**config.mk**
```make
export PLATFORM = asap7
export DESIGN_NAME = reaction_timer_ctrl
export DESIGN_NICKNAME = d
export VERILOG_FILES = /design/src/rtl/reaction_pkg.sv /design/src/rtl/reaction_timer_ctrl_ms_counter.sv /design/src/rtl/reaction_timer_ctrl.sv
export SDC_FILE = /design/constraint.sdc
export NUM_CORES = 1
export LEC_CHECK = 0
export ABC_CLOCK_PERIOD_IN_PS = 1150
export BUFFER_PORTS_ARGS = -buffer_cell BUFx4_ASAP7_75t_R
export CAP_MARGIN = 40
export CORE_MARGIN = 2
export CORE_UTILIZATION = 61
export CORNER = WC
export CTS_BUF_LIST = BUFx4_ASAP7_75t_R BUFx8_ASAP7_75t_R
export DETAILED_ROUTE_END_ITERATION = 10
export PLACE_DENSITY = 0.83
export SETUP_SLACK_MARGIN = 30.0
export SLEW_MARGIN = 20
export SYNTH_ARGS = -nofsm -noshare
export SYNTH_HDL_FRONTEND = slang
export SYNTH_HIERARCHICAL = 1
export SYNTH_MINIMUM_KEEP_SIZE = 0
export SYNTH_SLANG_ARGS = --single-unit
```
**constraint.sdc**
```tcl
# times in ps, capacitances in fF
create_clock -name i_clk -period 1150 [get_ports i_clk]
set_clock_uncertainty 5 [all_clocks]
set_input_delay 57.5 -clock i_clk [delete_from_list [all_inputs] [get_ports i_clk]]
set_output_delay 57.5 -clock i_clk [all_outputs]
set_load 1 [all_outputs]
```
**src/rtl/reaction_pkg.sv**
```systemverilog
// Shared types and constants for the reaction-time game controller.
// The BEST_TIME_EN build option lives in reaction_timer_ctrl; nothing here depends on it.
package reaction_pkg;

    localparam int WIDTH_DEF   = 14;
    localparam int TIMEOUT_DEF = 5000;

    // Wide all-ones value, truncated to WIDTH where it is used.
    localparam logic [63:0] BEST_RESET = '1;

    typedef enum logic [2:0] {
        ST_IDLE   = 3'd0,
        ST_WAIT   = 3'd1,
        ST_GO     = 3'd2,
        ST_RESULT = 3'd3,
        ST_EARLY  = 3'd4
    } state_t;

    // States in which a Start pulse opens a new round.
    function automatic logic accepts_start(input state_t s);
        return (s == ST_IDLE) || (s == ST_RESULT) || (s == ST_EARLY);
    endfunction

endpackage

```
**src/rtl/reaction_timer_ctrl_ms_counter.sv**
```systemverilog
// Millisecond counter with clear and tick enable, plus a terminal-compare flag.
// Shared between the WAIT delay and the GO response/timeout measurement.
module ms_counter #(
    parameter int WIDTH = 14
) (
    input  logic             i_clk,
    input  logic             i_rst,
    input  logic             i_clear,
    input  logic             i_tick,
    input  logic [WIDTH-1:0] i_limit,
    output logic [WIDTH-1:0] o_count,
    output logic             o_terminal
);

    logic [WIDTH-1:0] r_count;
    logic [WIDTH:0]   w_next;

    // One extra bit so count+1 can never alias to a small value.
    assign w_next     = {1'b0, r_count} + {{WIDTH{1'b0}}, 1'b1};
    assign o_terminal = (w_next >= {1'b0, i_limit});
    assign o_count    = r_count;

    always_ff @(posedge i_clk or posedge i_rst) begin
        if (i_rst) begin
            r_count <= '0;
        end else if (i_clear) begin
            r_count <= '0;
        end else if (i_tick) begin
            r_count <= w_next[WIDTH-1:0];
        end
    end

endmodule

```
**src/rtl/reaction_timer_ctrl.sv**
```systemverilog
// Reaction-time game sequencer: random dark delay, lit LED, measured response in ms.
// Optional macro BEST_TIME_EN adds the o_best_time register/port.
//
// state     | meaning
// ----------+-----------------------------------------------------------
// ST_IDLE   | after reset, waiting for Start
// ST_WAIT   | LED dark, counting the random delay in ticks
// ST_GO     | LED lit, counting the player's response time
// ST_RESULT | round closed by React or by timeout, result held
// ST_EARLY  | player pressed during WAIT, round aborted
module reaction_timer_ctrl
    import reaction_pkg::*;
#(
    parameter int WIDTH      = WIDTH_DEF,
    parameter int TIMEOUT_MS = TIMEOUT_DEF
) (
    input  logic             i_clk,
    input  logic             i_rst,
    input  logic             i_tick,
    input  logic             i_start,
    input  logic             i_react,
    input  logic [WIDTH-1:0] i_random_value,
`ifdef BEST_TIME_EN
    output logic [WIDTH-1:0] o_best_time,
`endif
    output logic             o_led,
    output logic [WIDTH-1:0] o_reaction_time,
    output logic             o_valid,
    output logic             o_early,
    output logic             o_timeout
);

    localparam logic [WIDTH-1:0] TIMEOUT_L = WIDTH'(TIMEOUT_MS);

    state_t           r_state;
    logic [WIDTH-1:0] r_delay;
    logic [WIDTH-1:0] r_reaction_time;
    logic             r_led;
    logic             r_valid;
    logic             r_early;
    logic             r_timeout;

    logic             w_clear;
    logic             w_inc;
    logic [WIDTH-1:0] w_limit;
    logic [WIDTH-1:0] w_count;
    logic             w_term;
    logic [WIDTH-1:0] w_react_time;

    ms_counter #(.WIDTH(WIDTH)) u_ms_counter (
        .i_clk      (i_clk),
        .i_rst      (i_rst),
        .i_clear    (w_clear),
        .i_tick     (w_inc),
        .i_limit    (w_limit),
        .o_count    (w_count),
        .o_terminal (w_term)
    );

    // A Tick arriving together with React still counts toward the result.
    assign w_react_time = w_count + {{(WIDTH-1){1'b0}}, i_tick};

    always_comb begin
        w_clear = 1'b0;
        w_inc   = 1'b0;
        w_limit = (r_state == ST_GO) ? TIMEOUT_L : r_delay;
        case (r_state)
            ST_WAIT: begin
                if (!i_react && i_tick) begin
                    if (w_term) w_clear = 1'b1;
                    else        w_inc   = 1'b1;
                end
            end
            ST_GO: begin
                if (!i_react && i_tick && !w_term) w_inc = 1'b1;
            end
            default: begin
                if (i_start && accepts_start(r_state)) w_clear = 1'b1;
            end
        endcase
    end

`ifdef BEST_TIME_EN
    logic [WIDTH-1:0] r_best_time;
    assign o_best_time = r_best_time;
`endif

    always_ff @(posedge i_clk or posedge i_rst) begin
        if (i_rst) begin
            r_state         <= ST_IDLE;
            r_delay         <= '0;
            r_reaction_time <= '0;
            r_led           <= 1'b0;
            r_valid         <= 1'b0;
            r_early         <= 1'b0;
            r_timeout       <= 1'b0;
`ifdef BEST_TIME_EN
            r_best_time     <= WIDTH'(BEST_RESET);
`endif
        end else begin
            case (r_state)
                ST_WAIT: begin
                    if (i_react) begin
                        r_state <= ST_EARLY;
                        r_early <= 1'b1;
                    end else if (i_tick && w_term) begin
                        r_state <= ST_GO;
                        r_led   <= 1'b1;
                    end
                end
                ST_GO: begin
                    if (i_react) begin
                        r_state         <= ST_RESULT;
                        r_led           <= 1'b0;
                        r_valid         <= 1'b1;
                        r_reaction_time <= w_react_time;
`ifdef BEST_TIME_EN
                        if (w_react_time < r_best_time) r_best_time <= w_react_time;
`endif
                    end else if (i_tick && w_term) begin
                        r_state         <= ST_RESULT;
                        r_led           <= 1'b0;
                        r_valid         <= 1'b1;
                        r_timeout       <= 1'b1;
                        r_reaction_time <= TIMEOUT_L;
                    end
                end
                ST_IDLE, ST_RESULT, ST_EARLY: begin
                    // Start outranks a same-cycle React here; React alone is ignored.
                    if (i_start) begin
                        r_state         <= ST_WAIT;
                        r_delay         <= i_random_value;
                        r_reaction_time <= '0;
                        r_led           <= 1'b0;
                        r_valid         <= 1'b0;
                        r_early         <= 1'b0;
                        r_timeout       <= 1'b0;
                    end
                end
                default: begin
                    r_state <= ST_IDLE;
                    r_led   <= 1'b0;
                end
            endcase
        end
    end

    assign o_led           = r_led;
    assign o_reaction_time = r_reaction_time;
    assign o_valid         = r_valid;
    assign o_early         = r_early;
    assign o_timeout       = r_timeout;

endmodule
```
**asap7_excerpts/config.mk**
```make
# Some lines of asap7/config.mk
# The design's config.mk overrides what is set with ?=.
export DONT_USE_CELLS          = *x1p*_ASAP7* *xp*_ASAP7*
export DONT_USE_CELLS          += SDF* ICG*
export MIN_ROUTING_LAYER       ?= M2
export MIN_CLK_ROUTING_LAYER   ?= M4
export MAX_ROUTING_LAYER       ?= M7
```
**asap7_excerpts/tech.lef**
```lef
# Some lines of asap7/lef/asap7_tech_1x_201209.lef
LAYER M2
  TYPE ROUTING ;
  DIRECTION HORIZONTAL ;
  WIDTH 0.018 ;
  PITCH 0.045 0.036 ;
END M2
LAYER M3
  TYPE ROUTING ;
  DIRECTION VERTICAL ;
  PITCH 0.036 ;
  WIDTH 0.018 ;
END M3
LAYER M4
  TYPE ROUTING ;
  DIRECTION HORIZONTAL ;
  PITCH 0.048 ;
  WIDTH 0.024 ;
END M4
LAYER M5
  TYPE ROUTING ;
  DIRECTION VERTICAL ;
  PITCH 0.048 ;
  WIDTH 0.024 ;
END M5
LAYER M6
  TYPE ROUTING ;
  DIRECTION HORIZONTAL ;
  PITCH 0.064 ;
  WIDTH 0.032 ;
END M6
LAYER M7
  TYPE ROUTING ;
  DIRECTION VERTICAL ;
  PITCH 0.064 ;
  WIDTH 0.032 ;
  TYPE ROUTING ;
  DIRECTION VERTICAL ;
END M7
# Some lines of asap7/lef/asap7sc7p5t_28_R_1x_220121a.lef
SITE asap7sc7p5t
  CLASS CORE ;
  SIZE 0.054 BY 0.270 ;
END asap7sc7p5t
```
**asap7_excerpts/setRC.tcl**
```tcl
# Some lines of asap7/setRC.tcl
# kohm/um and fF/um, for estimates until the routed wires are extracted.
set_layer_rc -layer M2 -resistance 4.62311E-02 -capacitance 1.84542E-01
set_layer_rc -layer M3 -resistance 3.63251E-02 -capacitance 1.53955E-01
set_layer_rc -layer M4 -resistance 2.03083E-02 -capacitance 1.89434E-01
set_layer_rc -layer M5 -resistance 1.93005E-02 -capacitance 1.71593E-01
set_layer_rc -layer M6 -resistance 1.18619E-02 -capacitance 1.76146E-01
set_layer_rc -layer M7 -resistance 1.25311E-02 -capacitance 1.47030E-01
set_wire_rc -signal -resistance 3.23151E-02 -capacitance 1.73323E-01
set_wire_rc -clock -resistance 5.13971E-02 -capacitance 1.44549E-01
```
**asap7_excerpts/cells.lib**
```liberty
/* Excerpt of the cell library that the flow read, with its values unchanged. It holds, for a
   selection of cell families, the type with the most total area after synthesis. It also covers
   part of the worst setup path after synthesis. Some of that path's arcs have their delay table,
   with only the index points near the path's slews and loads. Of an arc's conditions, only those
   that set its delay on the path are kept. Units and nominal conditions, the same in each file, are
   given once. Everything else is left out. */
/* asap7/lib/NLDM/asap7sc7p5t_INVBUF_RVT_SS_nldm_220122.lib.gz */
library (asap7sc7p5t_INVBUF_RVT_SS_nldm_211120) {
  delay_model : table_lookup;
  capacitive_load_unit (1,ff);
  leakage_power_unit : "1pW";
  time_unit : "1ps";
  voltage_unit : "1V";
  nom_temperature : 100;
  nom_voltage : 0.63;
  operating_conditions (PVT_0P63V_100C) {
    process : 1;
    temperature : 100;
    voltage : 0.63;
  }
  lu_table_template (delay_template_7x7_x1) {
    variable_1 : input_net_transition;
    variable_2 : total_output_net_capacitance;
  }
  cell (BUFx6f_ASAP7_75t_R) {
    area : 0.1458;
    pin (Y) {
      direction : output;
      function : "A";
      max_capacitance : 184.32;
      timing () {
        related_pin : "A";
        timing_sense : positive_unate;
        timing_type : combinational;
        cell_fall (delay_template_7x7_x1) {
          index_1 ("40, 80");
          index_2 ("2.88, 5.76");
          values ( \
            "35.6888, 39.0962", \
            "45.8207, 49.4843" \
          );
        }
      }
    }
    pin (A) {
      direction : input;
      capacitance : 1.11924;
    }
  }
  cell (INVx1_ASAP7_75t_R) {
    area : 0.04374;
    leakage_power () {
      value : 707.158;
    }
    pin (Y) {
      direction : output;
      function : "!A";
      max_capacitance : 46.08;
    }
    pin (A) {
      direction : input;
      capacitance : 0.578766;
    }
  }
  cell (INVx2_ASAP7_75t_R) {
    area : 0.05832;
    pin (Y) {
      direction : output;
      function : "!A";
      max_capacitance : 92.16;
      timing () {
        related_pin : "A";
        timing_sense : negative_unate;
        timing_type : combinational;
        cell_rise (delay_template_7x7_x1) {
          index_1 ("5, 10, 20");
          index_2 ("1.44, 2.88, 5.76");
          values ( \
            "9.24584, 13.9292, 23.2217", \
            "10.9434, 15.7006, 24.985", \
            "14.43, 19.3887, 28.6687" \
          );
        }
      }
    }
    pin (A) {
      direction : input;
      capacitance : 1.10936;
    }
  }
}
/* asap7/lib/NLDM/asap7sc7p5t_OA_RVT_SS_nldm_211120.lib.gz */
library (asap7sc7p5t_OA_RVT_SS_nldm_211120) {
  lu_table_template (delay_template_7x7_x1) {
    variable_1 : input_net_transition;
    variable_2 : total_output_net_capacitance;
  }
  cell (OA211x2_ASAP7_75t_R) {
    area : 0.11664;
    pin (Y) {
      direction : output;
      function : "(A1 * B * C) + (A2 * B * C)";
      max_capacitance : 92.16;
      timing () {
        related_pin : "B";
        timing_sense : positive_unate;
        timing_type : combinational;
        when : "(A1 * A2 * C)";
        cell_fall (delay_template_7x7_x1) {
          index_1 ("5, 10, 20");
          index_2 ("1.44, 2.88, 5.76");
          values ( \
            "52.6754, 58.8834, 68.6641", \
            "54.3689, 60.5942, 70.3764", \
            "57.5715, 63.7942, 73.5612" \
          );
        }
      }
    }
    pin (A1) {
      direction : input;
      capacitance : 0.452518;
    }
    pin (A2) {
      direction : input;
      capacitance : 0.481403;
    }
    pin (B) {
      direction : input;
      capacitance : 0.364942;
    }
    pin (C) {
      direction : input;
      capacitance : 0.375156;
    }
  }
  cell (OA21x2_ASAP7_75t_R) {
    area : 0.10206;
    leakage_power () {
      value : 2495.68;
    }
    pin (Y) {
      direction : output;
      function : "(A1 * B) + (A2 * B)";
      max_capacitance : 92.16;
    }
    pin (A1) {
      direction : input;
      capacitance : 0.513005;
    }
    pin (A2) {
      direction : input;
      capacitance : 0.542924;
    }
    pin (B) {
      direction : input;
      capacitance : 0.531608;
    }
  }
}
/* asap7/lib/NLDM/asap7sc7p5t_SEQ_RVT_SS_nldm_220123.lib */
library (asap7sc7p5t_SEQ_RVT_SS_nldm_220123) {
  cell (DFFASRHQNx1_ASAP7_75t_R) {
    area : 0.37908;
    leakage_power () {
      value : 4004.39;
    }
    pin (QN) {
      direction : output;
      function : "IQN";
      max_capacitance : 46.08;
    }
    pin (CLK) {
      direction : input;
      capacitance : 0.433982;
    }
    pin (D) {
      direction : input;
      capacitance : 0.527811;
    }
    pin (RESETN) {
      direction : input;
      capacitance : 0.704025;
    }
    pin (SETN) {
      direction : input;
      capacitance : 1.02641;
    }
    ff (IQN,IQNN) {
      clear : "!SETN";
      clocked_on : "CLK";
      next_state : "!D";
      preset : "!RESETN";
    }
  }
}
/* asap7/lib/NLDM/asap7sc7p5t_SIMPLE_RVT_SS_nldm_211120.lib.gz */
library (asap7sc7p5t_SIMPLE_RVT_SS_nldm_211120) {
  lu_table_template (delay_template_7x7_x1) {
    variable_1 : input_net_transition;
    variable_2 : total_output_net_capacitance;
  }
  cell (AND2x2_ASAP7_75t_R) {
    area : 0.08748;
    pin (Y) {
      direction : output;
      function : "(A * B)";
      max_capacitance : 92.16;
      timing () {
        related_pin : "B";
        timing_sense : positive_unate;
        timing_type : combinational;
        cell_rise (delay_template_7x7_x1) {
          index_1 ("5, 10, 20");
          index_2 ("1.44, 2.88");
          values ( \
            "27.9971, 33.6814", \
            "29.6422, 35.3243", \
            "32.8624, 38.5289" \
          );
        }
      }
    }
    pin (A) {
      direction : input;
      capacitance : 0.447496;
    }
    pin (B) {
      direction : input;
      capacitance : 0.490388;
    }
  }
  cell (NAND2x1_ASAP7_75t_R) {
    area : 0.08748;
    leakage_power () {
      value : 1019.9;
    }
    pin (Y) {
      direction : output;
      function : "(!A) + (!B)";
      max_capacitance : 46.08;
    }
    pin (A) {
      direction : input;
      capacitance : 0.924899;
    }
    pin (B) {
      direction : input;
      capacitance : 0.924444;
    }
  }
  cell (OR3x1_ASAP7_75t_R) {
    area : 0.08748;
    pin (Y) {
      direction : output;
      function : "(A) + (B) + (C)";
      max_capacitance : 46.08;
      timing () {
        related_pin : "C";
        timing_sense : positive_unate;
        timing_type : combinational;
        cell_fall (delay_template_7x7_x1) {
          index_1 ("5, 10");
          index_2 ("0.72, 1.44");
          values ( \
            "43.1336, 48.6578", \
            "44.2832, 49.8127" \
          );
        }
      }
    }
    pin (A) {
      direction : input;
      capacitance : 0.549179;
    }
    pin (B) {
      direction : input;
      capacitance : 0.510903;
    }
    pin (C) {
      direction : input;
      capacitance : 0.511424;
    }
  }
  cell (XNOR2x2_ASAP7_75t_R) {
    area : 0.16038;
    pin (Y) {
      direction : output;
      function : "(A * B) + (!A * !B)";
      max_capacitance : 92.16;
      timing () {
        related_pin : "B";
        timing_sense : negative_unate;
        timing_type : combinational;
        when : "!A";
        cell_rise (delay_template_7x7_x1) {
          index_1 ("20, 40");
          index_2 ("1.44, 2.88, 5.76");
          values ( \
            "46.7809, 52.0103, 61.6559", \
            "52.4053, 57.6436, 67.4198" \
          );
        }
      }
    }
    pin (A) {
      direction : input;
      capacitance : 0.902191;
    }
    pin (B) {
      direction : input;
      capacitance : 0.858791;
    }
  }
}
```
Use of the excerpt's cells after synthesis.
Instances and area: DFFASRHQNx1 (count 49, area of all instances 18.575 µm²); OA21x2 (count 31, area of all instances 3.164 µm²); NAND2x1 (count 27, area of all instances 2.362 µm²); INVx1 (count 50, area of all instances 2.187 µm²); XNOR2x2 (count 12, area of all instances 1.925 µm²); OR3x1 (count 21, area of all instances 1.837 µm²); BUFx6f (count 7, area of all instances 1.021 µm²); AND2x2 (count 9, area of all instances 0.787 µm²); OA211x2 (count 6, area of all instances 0.700 µm²); INVx2 (count 2, area of all instances 0.117 µm²); other types (37) (count 148, area of all instances 16.884 µm²); total (count 362, area of all instances 49.557 µm²).

Worst setup path after synthesis, arc by arc. OpenSTA, ideal clock, no wires.

Path kind: register to register. Clock arrival at the launching flip-flop: 0.0 ps.

Arcs: DFFASRHQNx1 (timing arc CLK to QN, edge in and out rise to fall, input slew 0.0 ps, load capacitance 1.12 fF, arc delay 83.7 ps, arrival at the output 83.7 ps); BUFx6f (timing arc A to Y, edge in and out fall to fall, input slew 40.5 ps, load capacitance 5.53 fF, arc delay 38.9 ps, arrival at the output 122.6 ps); INVx2 (timing arc A to Y, edge in and out fall to rise, input slew 17.3 ps, load capacitance 2.59 fF, arc delay 17.4 ps, arrival at the output 140.0 ps); AND3x2 (timing arc A to Y, edge in and out rise to rise, input slew 22.5 ps, load capacitance 5.15 fF, arc delay 59.5 ps, arrival at the output 199.5 ps); BUFx3 (timing arc A to Y, edge in and out rise to rise, input slew 49.0 ps, load capacitance 9.03 fF, arc delay 53.7 ps, arrival at the output 253.2 ps); NOR2x1 (timing arc B to Y, edge in and out rise to fall, input slew 49.1 ps, load capacitance 1.93 fF, arc delay 30.9 ps, arrival at the output 284.2 ps); XOR2x2 (timing arc B to Y, edge in and out fall to rise, input slew 34.1 ps, load capacitance 1.53 fF, arc delay 58.3 ps, arrival at the output 342.5 ps); OR3x1 (timing arc C to Y, edge in and out rise to rise, input slew 21.0 ps, load capacitance 0.58 fF, arc delay 25.2 ps, arrival at the output 367.7 ps); INVx1 (timing arc A to Y, edge in and out rise to fall, input slew 15.6 ps, load capacitance 0.51 fF, arc delay 10.8 ps, arrival at the output 378.5 ps); OR3x1 (timing arc C to Y, edge in and out fall to fall, input slew 9.9 ps, load capacitance 0.51 fF, arc delay 42.7 ps, arrival at the output 421.2 ps); AND4x1 (timing arc D to Y, edge in and out fall to fall, input slew 17.0 ps, load capacitance 0.36 fF, arc delay 25.6 ps, arrival at the output 446.8 ps); OA211x2 (timing arc B to Y, edge in and out fall to fall, input slew 9.6 ps, load capacitance 0.55 fF, arc delay 50.4 ps, arrival at the output 497.2 ps); OR3x2 (timing arc A to Y, edge in and out fall to fall, input slew 19.9 ps, load capacitance 1.61 fF, arc delay 54.8 ps, arrival at the output 552.0 ps); INVx1 (timing arc A to Y, edge in and out fall to rise, input slew 24.0 ps, load capacitance 0.51 fF, arc delay 14.7 ps, arrival at the output 566.7 ps); AND4x2 (timing arc C to Y, edge in and out rise to rise, input slew 15.6 ps, load capacitance 2.11 fF, arc delay 57.4 ps, arrival at the output 624.1 ps); INVx1 (timing arc A to Y, edge in and out rise to fall, input slew 31.2 ps, load capacitance 5.12 fF, arc delay 39.4 ps, arrival at the output 663.5 ps); OR3x1 (timing arc B to Y, edge in and out fall to fall, input slew 55.0 ps, load capacitance 1.28 fF, arc delay 57.1 ps, arrival at the output 720.6 ps); XNOR2x2 (timing arc B to Y, edge in and out fall to rise, input slew 26.2 ps, load capacitance 0.49 fF, arc delay 45.1 ps, arrival at the output 765.7 ps); AND2x2 (timing arc B to Y, edge in and out rise to rise, input slew 14.6 ps, load capacitance 0.53 fF, arc delay 27.5 ps, arrival at the output 793.2 ps).

Data arrival time: 793.2 ps. Required time: 1111.1 ps. Path slack: 317.9 ps.

==> run summary <==
The largest stage delay on the critical path is 139 ps. The data required time at the worst endpoint came out at roughly 1200 ps. The number of buffers between clock root and the deepest sink came out at 2. After filler insertion, the fill cell instance count of the layout stands at 414. The worst slew margin relative to its limit came out at 0.250.

The signal arrival time at the worst endpoint is between 1000 and 1500 ps. For this design, the sink count on the clock tree is 49. The worst IR drop on VDD is between 0.0009 and 0.001 V. The setup fix buffers added after clock tree synthesis came out at 0. Entering global routing, the biggest net connects 38 pins. TritonCTS built the clock tree.

The critical path depth in cells came out at 16. The number of max-capacitance violations reported is 0. The cts-stage hold buffer count is 1.

Compared with the post-synthesis result, the final layout area differs by 12.8%. The number of nets in the layout came out at 450. The final critical path time including I/O delays and setup came out at approximately 950 ps. The number of port buffers came out at 36.

The aggregate global-route resource usage is 0.0667. The tightest min-delay check is of the in2reg type. The number of warnings printed during yosys synthesis is 33. The fraction of the yosys area taken by sequential cells is 0.375.

The routed via count is 3527. The setup-violating endpoint count in the final report came out at 0. Prior to clock tree synthesis, the placed netlist has a worst setup slack of between 200 and 250 ps. The slew at the pin with the worst max-slew slack came out at ~240 ps. The critical path starts at r_state[1]$_DFFE_PP0P_. The number of search-and-repair iterations in the first detailed-routing pass came out at 4. The placeable core area is approximately 77 um^2.

The per-cell routed wire length came out at 1.88 um. The maximum level of the CTS H-tree came out at 2. The share of synthesized area in the top cell type comes to 0.375. The synthesized instance count came out at roughly 360.

A synthesized cell averages 0.137 um^2. The number of vias per cell after detailed routing came out at approximately 7.1. In this run the count of I/O pins placed on the die edge is 37. The power per cell area came out at approximately 2800 mW/mm^2. On the critical path the largest part of the delay comes from simple AND/OR/NAND/NOR gates. The starting density of the core is 0.644.

The number of hold-slack violations in the final timing report is 0. Summing every instance area after synthesis gives roughly 50 um^2. The async set or reset register ratio after synthesis is 1.00. Timing would allow up to 1050 MHz. The most critical setup path has its endpoint at u_ms_counter/o_count[12]$_DFFE_PP0P_.

The period utilization came out at 0.827. The wire length of the first global-routing pass is 1490 um. The width of the die is 13.0 um. The max-slew violation count came out at 0. The final antenna diode count came out at 0. The flow ran to the end, and the final reports show no timing, DRC or antenna violations. The latest clock arrival within the worst-skew pair came out at between 80 and 90 ps. The reg-to-reg critical path startpoint is r_state[1]$_DFFE_PP0P_. The overall power of the completed layout came out at 0.000159 W. The height of the die is between 10 and 15 um. The post-detailed-placement half-perimeter wirelength came out at 736 um. The congestion estimate from routability-driven global placement came to between 0.5 and 0.6.

In this run the register-to-register setup slack is roughly 200 ps. Once routing completed, OpenROAD measured the worst setup slack at 199 ps. The number of DRC markers after the initial detailed-route iteration is roughly 160. The number of placement rows is 32.

The worst-path maximum fanout came out at 16. The leakage power is 608 nW. The worst path buffer plus inverter count came out at 4. The cell type with the highest aggregate area in the netlist is DFFASRHQNx1_ASAP7_75t_R. CTS placed an instance of BUFx4_ASAP7_75t_R at the clock tree root.

The register bit count reported by yosys is 49. Clock-pin slew was measured on the worst setup and hold paths at about 42 ps. The type of origin of the critical path is a flip-flop.

Setup repair after global routing left no endpoint under its margin. The sum of negative setup slack came out at 0 ps. The sum of overflow across all layers after global routing came out at 0. The total wirelength of the detailed-routed design is between 900 and 1000 um. The number of different library cells used by synthesis comes to 47.

The worst register-to-register path ends at u_ms_counter/o_count[12]$_DFFE_PP0P_. The classification of the worst setup path is reg2reg. Among all flip-flop cells after synthesis, the most frequent one is DFFASRHQNx1_ASAP7_75t_R.

The slowest stage of the critical path belongs to the cell DFFASRHQNx1_ASAP7_75t_R. The number of resized instances in the post-cts repair step came out at 0. The final routed DRC violation total came out at 0.

The antenna violation net count after detailed routing is 0. The die covers between 150 and 200 um^2. For the worst flop-to-flop path, the logic depth is 16. The share of cells above drive strength 1 is 0.329. After synthesis, the cell types taking the most area are DFFASRHQNx1_ASAP7_75t_R (37%), OA21x2_ASAP7_75t_R (6.4%), NAND2x1_ASAP7_75t_R (4.8%). STA classifies the critical path endpoint as a flip-flop. The number of global-route vias before repair is just over 3000. The number of CTS-inserted buffers is 5. Traced cell by cell, the critical path runs through INVx2 -> AND3x2 -> NOR2x1 -> XOR2x2 -> OR3x1 -> INVx1 -> OR3x1 -> AND4x1 -> OA211x2 -> OR3x2 -> INVx1 -> AND4x2 -> INVx1 -> OR3x1 -> XNOR2x2 -> AND2x2. The library cells used most frequently in the layout, excluding fill and tap cells, are INVx1_ASAP7_75t_R (49), DFFASRHQNx1_ASAP7_75t_R (49), TIEHIx1_ASAP7_75t_R (49).
per-stage QoR:
| stage | area (um^2) | instances | hold WS [ps] | util |
|---|---|---|---|---|
| 2_1_floorplan | 51.6 | 409 | 67.3 | - |
| 3_3_place_gp | 54.9 | 487 | 77.3 | 0.713 |
| 3_5_place_dp | 54.9 | 487 | 77.8 | 0.713 |
| 4_1_cts | 55.9 | 496 | 6.14 | 0.726 |
| 5_1_grt | 55.9 | 496 | 2.40 | 0.726 |
| 6_report | 55.9 | 496 | 6.68 | 0.726 |
per-layer routing:
metal | vias to the layer above | wire (um) | track usage
M3 | 256 | 450 | 0.131
M6 | 0 | 0 | 0
M1 | 1322 | - | -
M4 | 32 | 111 | 0.0226
M5 | 0 | 26 | 0.0154
M2 | 1917 | 344 | 0.156
M7 | - | 0 | 0
registers in the layout (all words and copies together), names as in the netlist:
name                  cells
o_reaction_time          14
r_delay                  14
u_ms_counter/o_count     14
r_state                   3
o_early                   1
o_led                     1
o_timeout                 1
o_valid                   1
where the power goes:
group | switching, W | internal, W | total, W | leakage [nW]
Sequential | 0.00000990 | 0.0000460 | 0.0000560 | 104
Clock | 0.0000120 | 0.0000109 | 0.0000229 | 15.6
Combinational | 0.0000401 | 0.0000394 | 0.0000800 | 489
Total | 0.0000620 | 0.0000963 | 0.000159 | 608
cells in the mapped netlist, types with 8 or more instances:
cell type                 n
AO21x1_ASAP7_75t_R       24
NAND2x1_ASAP7_75t_R      27
XNOR2x2_ASAP7_75t_R      12
AND2x2_ASAP7_75t_R        9
AND3x1_ASAP7_75t_R       15
NOR2x1_ASAP7_75t_R       18
BUFx2_ASAP7_75t_R         8
OR3x1_ASAP7_75t_R        21
INVx1_ASAP7_75t_R        50
OA21x2_ASAP7_75t_R       31
DFFASRHQNx1_ASAP7_75t_R  49
area by class of cell:
type                            instances  area [um^2]  area share
Multi-Input combinational cell        236         26.3       0.470
Sequential cell                        49         18.6       0.332
Timing Repair Buffer                   38         3.82      0.0683
Inverter                               52         2.32      0.0415
Tie cell                               49         2.14      0.0383
Tap cell                               64         1.87      0.0334
Clock buffer                            7        0.860      0.0154
Clock inverter                          1       0.0583     0.00104
worst min path at each step:
| stage | startpoint | endpoint | slack [ps] | cells after the start |
|---|---|---|---|---|
| floorplan | i_random_value[1] | r_delay[1]$_DFFE_PP0P_ | 67 | 1 |
| global placement | o_reaction_time[9]$_DFFE_PP0P_ | o_reaction_time[9]$_DFFE_PP0P_ | 77 | 1 |
| detailed placement | o_reaction_time[7]$_DFFE_PP0P_ | o_reaction_time[7]$_DFFE_PP0P_ | 78 | 1 |
| CTS | i_random_value[13] | r_delay[13]$_DFFE_PP0P_ | 6 | 2 |
| global route | i_random_value[0] | r_delay[0]$_DFFE_PP0P_ | 2 | 2 |
| finish | i_random_value[10] | r_delay[10]$_DFFE_PP0P_ | 7 | 2 |
kinds of logic after synthesis:
| kind of cell | Yosys count | synth area share |
|---|---|---|
| AND/OR/NAND/NOR | 118 | 0.243 |
| AO/OA/AOI/OAI | 96 | 0.216 |
| buffers and inverters | 75 | 0.0936 |
| flip-flops | 49 | 0.375 |
| XOR/XNOR | 21 | 0.0685 |
| other | 2 | 0.00177 |
| adder cells (fa/ha/maj) | 1 | 0.00265 |
Power figures use the tool's default switching activity.
